$ cat src/rtl/ad9833_spi_drv.sv
// rtl/ad9833_spi_drv.sv - AD9833 16-bit serial word driver (FSYNC/SCLK/SDATA)
// Optional sticky spi_err_o for starts while busy: define AD9833_SPI_ERR_EN.
module ad9833_spi_drv #(
  parameter int SCLK_DIV    = 5,
  parameter int FSYNC_SETUP = 2,
  parameter int FSYNC_HOLD  = 2,
  parameter int GAP_CYC     = 4
) (
  input  logic        sys_clk_i,
  input  logic        rst_i,
  input  logic        start_pluse_i,
  input  logic [15:0] ad9833_cfg_data_i,
  output logic        ad9833_bus_busy_o,
  output logic        ad9833_fsync_o,
  output logic        ad9833_sclk_o,
  output logic        ad9833_sdata_o
`ifdef AD9833_SPI_ERR_EN
  , output logic      spi_err_o
`endif
);

  typedef enum logic [2:0] {IDLE, SETUP, SHIFT, HOLD, GAP} state_t;

  localparam logic [7:0] DIV_LAST   = 8'(SCLK_DIV - 1);
  localparam logic [7:0] SETUP_LAST = 8'(FSYNC_SETUP - 1);
  localparam logic [7:0] HOLD_LAST  = 8'(FSYNC_HOLD - 1);
  localparam logic [7:0] GAP_LAST   = 8'(GAP_CYC - 1);

  state_t      state_q, state_nxt;
  logic [7:0]  phase_q, phase_nxt;
  logic [3:0]  bit_q, bit_nxt;
  logic [15:0] shreg_q, shreg_nxt;
  logic        busy_q, busy_nxt;
  logic        fsync_q, fsync_nxt;
  logic        sclk_q, sclk_nxt;

  always_ff @(posedge sys_clk_i or posedge rst_i) begin
    if (rst_i) begin
      state_q <= IDLE;
      phase_q <= 8'd0;
      bit_q   <= 4'd0;
      shreg_q <= 16'd0;
      busy_q  <= 1'b0;
      fsync_q <= 1'b1;
      sclk_q  <= 1'b1;
    end else begin
      state_q <= state_nxt;
      phase_q <= phase_nxt;
      bit_q   <= bit_nxt;
      shreg_q <= shreg_nxt;
      busy_q  <= busy_nxt;
      fsync_q <= fsync_nxt;
      sclk_q  <= sclk_nxt;
    end
  end

  // The phase counter times one SCLK half-period; the registered sclk level
  // tells which half we are in, so 8 bits cover SCLK_DIV up to 255.
  always_comb begin
    state_nxt = state_q;
    phase_nxt = phase_q;
    bit_nxt   = bit_q;
    shreg_nxt = shreg_q;
    busy_nxt  = busy_q;
    fsync_nxt = fsync_q;
    sclk_nxt  = sclk_q;
    case (state_q)
      IDLE: begin
        if (start_pluse_i) begin
          shreg_nxt = ad9833_cfg_data_i;
          busy_nxt  = 1'b1;
          fsync_nxt = 1'b0;
          sclk_nxt  = 1'b1;
          phase_nxt = 8'd0;
          state_nxt = SETUP;
        end
      end
      SETUP: begin
        if (phase_q == SETUP_LAST) begin
          phase_nxt = 8'd0;
          bit_nxt   = 4'd15;
          state_nxt = SHIFT;
        end else begin
          phase_nxt = phase_q + 8'd1;
        end
      end
      SHIFT: begin
        if (phase_q != DIV_LAST) begin
          phase_nxt = phase_q + 8'd1;
        end else begin
          phase_nxt = 8'd0;
          if (sclk_q) begin
            sclk_nxt = 1'b0;
          end else begin
            // Rising edge: next bit appears together with sclk going high.
            sclk_nxt  = 1'b1;
            shreg_nxt = {shreg_q[14:0], 1'b0};
            if (bit_q == 4'd0) state_nxt = HOLD;
            else               bit_nxt   = bit_q - 4'd1;
          end
        end
      end
      HOLD: begin
        if (phase_q == HOLD_LAST) begin
          phase_nxt = 8'd0;
          fsync_nxt = 1'b1;
          state_nxt = GAP;
        end else begin
          phase_nxt = phase_q + 8'd1;
        end
      end
      GAP: begin
        if (phase_q == GAP_LAST) begin
          phase_nxt = 8'd0;
          busy_nxt  = 1'b0;
          state_nxt = IDLE;
        end else begin
          phase_nxt = phase_q + 8'd1;
        end
      end
      default: state_nxt = IDLE;
    endcase
  end

  assign ad9833_bus_busy_o = busy_q;
  assign ad9833_fsync_o    = fsync_q;
  assign ad9833_sclk_o     = sclk_q;
  assign ad9833_sdata_o    = shreg_q[15];

`ifdef AD9833_SPI_ERR_EN
  logic err_q;

  always_ff @(posedge sys_clk_i or posedge rst_i) begin
    if (rst_i)                                err_q <= 1'b0;
    else if (start_pluse_i && state_q != IDLE) err_q <= 1'b1;
  end

  assign spi_err_o = err_q;
`endif

endmodule

$ cat config.mk
export PLATFORM = asap7
export DESIGN_NAME = ad9833_spi_drv
export DESIGN_NICKNAME = d
export VERILOG_FILES = /design/src/rtl/ad9833_spi_drv.sv
export SDC_FILE = /design/constraint.sdc
export NUM_CORES = 1
export LEC_CHECK = 0
export BUFFER_PORTS_ARGS = -buffer_cell BUFx2_ASAP7_75t_R
export CORE_MARGIN = 1
export CORE_UTILIZATION = 30
export CORNER = TC
export CTS_CLUSTER_DIAMETER = 10
export DETAILED_ROUTE_END_ITERATION = 10
export PLACE_DENSITY_LB_ADDON = 0.2
export SLEW_MARGIN = 25
export SYNTH_ARGS = -nofsm -noshare
export SYNTH_HDL_FRONTEND = slang
export SYNTH_SLANG_ARGS = --single-unit
$ cat constraint.sdc
# times in ps, capacitances in fF
create_clock -name sys_clk_i -period 430 [get_ports sys_clk_i]
set_clock_uncertainty 5 [all_clocks]
set_input_delay 86 -clock sys_clk_i [delete_from_list [all_inputs] [get_ports sys_clk_i]]
set_output_delay 86 -clock sys_clk_i [all_outputs]
set_load 2 [all_outputs]
==> results.json, run 1 <==
{
  "clk_pin_slew_ps": 34,
  "cts_sinks": 34,
  "worst_pin_slew_ps": 191,
  "vias_per_cell": 6.11,
  "power_density_mw_per_mm2": 13700,
  "synth.area.top_cells": "DFFASRHQNx1 (44%), AOI21x1 (8.1%), OA211x2 (7.6%)",
  "dpl_cell_area_um2": 33.1,
  "synth_flop_cell": "DFFASRHQNx1",
  "hold_viol": 0,
  "dr.first_iter.drc_count": 49,
  "cts_resized": 0,
  "required_ps": 458,
  "tns_ps": 0,
  "antenna_cells": 0,
  "reg2reg_depth": 4,
  "fin_crit_sh_pct": 76.9,
  "numPortBuffers": 22,
  "cts_buffers": 5,
  "async_flop_share_pct": 100,
  "die_x_um": 11.8,
  "first_pass_iters": 3,
  "critPathArrivalTime_ps": 359,
  "setup_viol": 0,
  "grt_max_degree": 34,
  "slew_violations": 0,
  "drive_gt1_share_pct": 30.6,
  "grt_usage_pct": 4.93,
  "insertion_delay_ps": 53,
  "startpoint_type": "flop",
  "synthCells": 200,
  "grt_pass1_vias": 1919,
  "die_y_um": 11.8,
  "relSlewSlack_pct": 40.2,
  "globalRouteOverflowTotal": 0,
  "m3_length_um": 255,
  "grt_pass1_wl_um": 890,
  "routed_wl_um": 542,
  "die-area_um2": 140,
  "row_count": 36,
  "io-pin-count": 23,
  "ys_seq_area_share_pct": 44.5,
  "hold_class": "flop to flop",
  "globalplace.congestion": 0.529,
  "p_leak_nw": 23.1,
  "holdPathStages": 1,
  "cts_tree": "built",
  "cp-end-kind": "flop",
  "yosys_warnings": 1,
  "wl_m4_um": 23,
  "cts_setup_buffers": 0,
  "synth_top_area_cell": "DFFASRHQNx1",
  "drc": 0,
  "critPathKind": "flop to flop",
  "outcome": "finished, final reports clean",
  "finalInstanceArea_um2": 33.9,
  "nets": 270,
  "nFillCells": 502,
  "synth_cell_types": 30,
  "min_period_ps": 331,
  "max-cap-violations": 0,
  "ant_nets": 0,
  "h-tree-depth": 2,
  "syn_avg_cell_area_um2": 0.145,
  "synthToLayoutAreaGrowth_pct": 16.9,
  "cts_buffer_depth": 2,
  "synth-seq-cells": 34,
  "clock.fmax_ghz": 3.02,
  "yosysTopAreaCellShare_pct": 44.5,
  "peakVddDrop_v": 0.00304,
  "hold_buffers": 0,
  "cts_root_buffer": "BUFx2",
  "core_um2": 95.0,
  "crit_fanout": 16,
  "start_util_pct": 30.5,
  "vias": 1979,
  "dp_hpwl_um": 383,
  "rsz0062_at_grt": "no",
  "wl_per_cell_um": 1.67,
  "synth.cell_area_um2": 29.0,
  "m2Wirelength_um": 249
}
[critical path, stage by stage, from the launching register on]
cell and delay [ps]:
DFFASRHQNx1 108, INVx1 39, AND4x2 31, AOI21x1 76, AO21x2 45
[logic make-up (layout without fill, tap and decap cells)]
| kind of cell | after synthesis | after routing | share of synthesized area [%] |
|---|---|---|---|
| buf+inv | 32 | 51 | 7.15 |
| simple gates | 69 | 69 | 22.2 |
| other cells | 1 | 34 | 0.151 |
| compound gates | 59 | 59 | 23.2 |
| flops | 34 | 34 | 44.5 |
| xor+xnor | 5 | 5 | 2.77 |
[sequential cells by signal, summed over array words and instances, names as in the netlist]
signal	cells
shreg_q	16
phase_q	8
bit_q	4
state_q	3
ad9833_bus_busy_o	1
ad9833_fsync_o	1
ad9833_sclk_o	1
[through the flow]
step	utilization, %	setup WS (ps)	hold slack, ps	instances	power, mW
global route	35.7	86.6	51.5	324	0.482
detailed placement	34.8	109	52.1	316	0.403
finish	35.7	99.3	49.3	324	0.463
global placement	34.8	106	52.1	316	0.404
CTS	35.7	101	50.0	324	0.466
floorplan	-	151	50.0	233	0.385
[cells in the mapped netlist (2+ instances only)]
cell / n
DFFASRHQNx1: 34
AND4x2: 4
AO21x1: 8
AND3x1: 7
NOR2x1: 6
OAI22x1: 3
AOI21x1: 20
OR3x1: 5
AND2x2: 9
XNOR2x2: 2
BUFx2: 3
XOR2x2: 3
INVx1: 19
AND4x1: 7
NAND2x1: 20
BUFx6f: 2
AO21x2: 2
OAI21x1: 4
OR2x2: 4
BUFx3: 7
OA211x2: 19
OR4x1: 4
[final timing paths]
| check | slack (ps) | start | to |
|---|---|---|---|
| hold / removal | 49 | shreg_q[8] | shreg_q[8] |
| hold reg to reg | 49 | shreg_q[8] | shreg_q[8] |
| setup reg to reg | 99 | state_q[1] | shreg_q[0] |
| setup / recovery | 99 | state_q[1] | shreg_q[0] |
| min in group asynchronous | 68 | rst_i | shreg_q[6] |
| max in group asynchronous | 254 | rst_i | phase_q[2] |
[cells in the final DEF, fill, tap and decap left out, drive strengths merged, types with 2 or more instances in the layout]
| master | instances |
|---|---|
| AND2 | 9 |
| AND3 | 7 |
| AND4 | 11 |
| AO21 | 10 |
| AOI21 | 20 |
| BUF | 32 |
| DFFASRHQN | 34 |
| INV | 19 |
| NAND2 | 20 |
| NOR2 | 6 |
| OA211 | 19 |
| OAI21 | 4 |
| OAI22 | 3 |
| OR2 | 4 |
| OR3 | 5 |
| OR4 | 4 |
| TIEHI | 34 |
| XNOR2 | 2 |
| XOR2 | 3 |
[final cells by class]
class                           instances  area (µm²)  share of cell area (%)
Multi-Input combinational cell        133        14.0                    41.2
Tie cell                               34        1.49                    4.39
Sequential cell                        34        12.9                    38.1
Inverter                               19       0.831                    2.45
Tap cell                               72        2.10                    6.20
Timing Repair Buffer                   24        1.78                    5.25
Clock buffer                            8       0.816                    2.41
[power breakdown]
part	switching (mW)	leakage [nW]	total [mW]	internal [mW]
Sequential	0.0432	6.11	0.187	0.144
Clock	0.0329	0.955	0.0644	0.0316
Combinational	0.112	16.0	0.211	0.0995
[layer usage]
metal  track usage [%]  vias up  share of wire, %
M1                   -      767                 -
M2                12.0     1141                46
M3                9.43       54                47
M4                1.42       17               4.2
M5                1.33        0               2.4
M6                   0        0                 0
M7                   0        -                 0
Power figures use the tool's default switching activity.
==> inputs of run 2 (changes only) <==
- clock period: 430 -> 300 ps (I/O delays scaled with it)
==> run 2 against run 1 <==
Sequential cell count unchanged. Wire length up 1.5%. Clock-buffer cell count unchanged. Cell area up 5.0%. Maximum frequency up 17%. Non-clock buffer count up 18. Critical path depth up 1.
==> results.json, run 2 (synthesized netlist as in run 1, its figures left out) <==
{
  "h-tree-depth": 2,
  "insertion_delay_ps": 52,
  "dpl_cell_area_um2": 34.7,
  "wl_per_cell_um": 1.61,
  "drc": 0,
  "largestRegisters": "shreg_q: 16 flops, phase_q: 8 flops, bit_q: 4 flops",
  "cts_buffers": 5,
  "grt_usage_pct": 4.98,
  "grt_pass1_vias": 1969,
  "synthToLayoutAreaGrowth_pct": 22.7,
  "rsz0062_at_grt": "no",
  "row_count": 36,
  "antenna_cells": 0,
  "startpoint_type": "flop",
  "die-area_um2": 140,
  "largest_reg_flops": 16,
  "drive_gt1_share_pct": 35.2,
  "min_period_ps": 283,
  "die_y_um": 11.8,
  "max-cap-violations": 0,
  "m2_usage_pct": 11.5,
  "layout_common_cells": "DFFASRHQNx1 (34), TIEHIx1 (34), BUFx2 (28)",
  "start_util_pct": 30.5,
  "fin_crit_sh_pct": 94.2,
  "setup_ws_ps": 17.4,
  "cp_slowest_cell": "DFFASRHQNx1",
  "instances_no_fill": 342,
  "reg2reg_depth": 5,
  "use_m4_pct": 1.45,
  "cp-end-kind": "flop",
  "globalRouteOverflowTotal": 0,
  "r2r_end": "bit_q[0]",
  "vias": 2063,
  "cts_buffer_depth": 2,
  "slowest_delay_ps": 88,
  "dr.first_iter.drc_count": 43,
  "outcome": "finished, final reports clean",
  "critPathArrivalTime_ps": 312,
  "use_m3_pct": 10.0,
  "die_x_um": 11.8,
  "numPortBuffers": 22,
  "grt_max_degree": 17,
  "crit_fanout": 7,
  "slew_violations": 0,
  "core_um2": 95.0,
  "relSlewSlack_pct": 57.5,
  "clock.fmax_ghz": 3.54,
  "cp.depth": 5,
  "finalInstanceArea_um2": 35.6,
  "first_pass_iters": 3,
  "cts_setup_buffers": 0,
  "worst_pin_slew_ps": 136,
  "required_ps": 329,
  "peakVddDrop_v": 0.00442,
  "crit_buf_inv": 1,
  "hold_ws_ps": 28.1,
  "dp_cells": 334,
  "dp_hpwl_um": 416,
  "nFillCells": 486,
  "hold_viol": 0,
  "tns_ps": 0,
  "cts_tree": "built",
  "hold_class": "input port to async pin",
  "largest-register": "shreg_q",
  "nets": 288,
  "globalplace.congestion": 0.512,
  "cts_sinks": 34,
  "routed_wl_um": 550,
  "path_cells": "INVx1 -> AND4x1 -> AND3x1 -> OR3x1 -> AND2x2",
  "ant_nets": 0,
  "pre_cts_slack_ps": 23.9,
  "clk_pin_slew_ps": 34,
  "grt_pass1_wl_um": 899,
  "r2r-start": "phase_q[2]",
  "p_leak_nw": 26.1,
  "power_density_mw_per_mm2": 19600,
  "critPathKind": "flop to flop",
  "ff2ff_setup_slack_ps": 17,
  "io-pin-count": 23,
  "vias_per_cell": 6.03,
  "cts_root_buffer": "BUFx2",
  "setup_viol": 0,
  "hold_buffers": 0,
  "grt_busiest_layer": "M2",
  "cp_top_family": "simple AND/OR/NAND/NOR gates",
  "cts_resized": 0
}
-- run 2: cell types whose count changed in the layout (fill, tap and decap cells not counted), sizes merged --
cell and change:
BUF +18
-- run 2: per-layer routing --
metal	routed length (µm)	vias up
M7	0	-
M6	0	0
M5	14	0
M4	30	17
M3	271	73
M2	234	1170
M1	-	803
-- run 2: through the flow --
step | utilization, % | total power, mW
finish | 37.4 | 0.697
global route | 37.4 | 0.725
CTS | 37.4 | 0.701
detailed placement | 36.6 | 0.613
global placement | 36.6 | 0.613
floorplan | - | 0.552
-- run 2: worst max-delay path by stage --
stage | slack [ps] | start | to
2_1_floorplan | 21 | phase_q[5] | shreg_q[0]
3_3_place_gp | 26 | phase_q[4] | shreg_q[7]
3_5_place_dp | 24 | phase_q[2] | shreg_q[7]
4_1_cts | 19 | phase_q[2] | phase_q[7]
5_1_grt | 8 | phase_q[2] | bit_q[0]
6_report | 17 | phase_q[2] | bit_q[0]
-- run 2: layout make-up --
class | instances | area (µm²) | share of cell area [%]
flip-flops and latches | 34 | 12.9 | 36.2
repair buffers | 42 | 3.47 | 9.76
well taps | 72 | 2.10 | 5.90
multi-input cells | 133 | 14.0 | 39.3
inverters | 19 | 0.831 | 2.34
tie cells | 34 | 1.49 | 4.18
clock buffers | 8 | 0.816 | 2.30
-- run 2: worst register-to-register path, delay by kind of cell (launching register included) --
kind          cells  stage delay (ps)
simple gates      4              150
flops             1               88
buf+inv           1               22
-- run 2: power by group --
group          internal [mW]  switching [mW]  leakage [nW]
logic                  0.171           0.180          19.0
registers              0.207          0.0486          6.11
clock network         0.0452          0.0450         0.955
total                  0.423           0.274          26.1
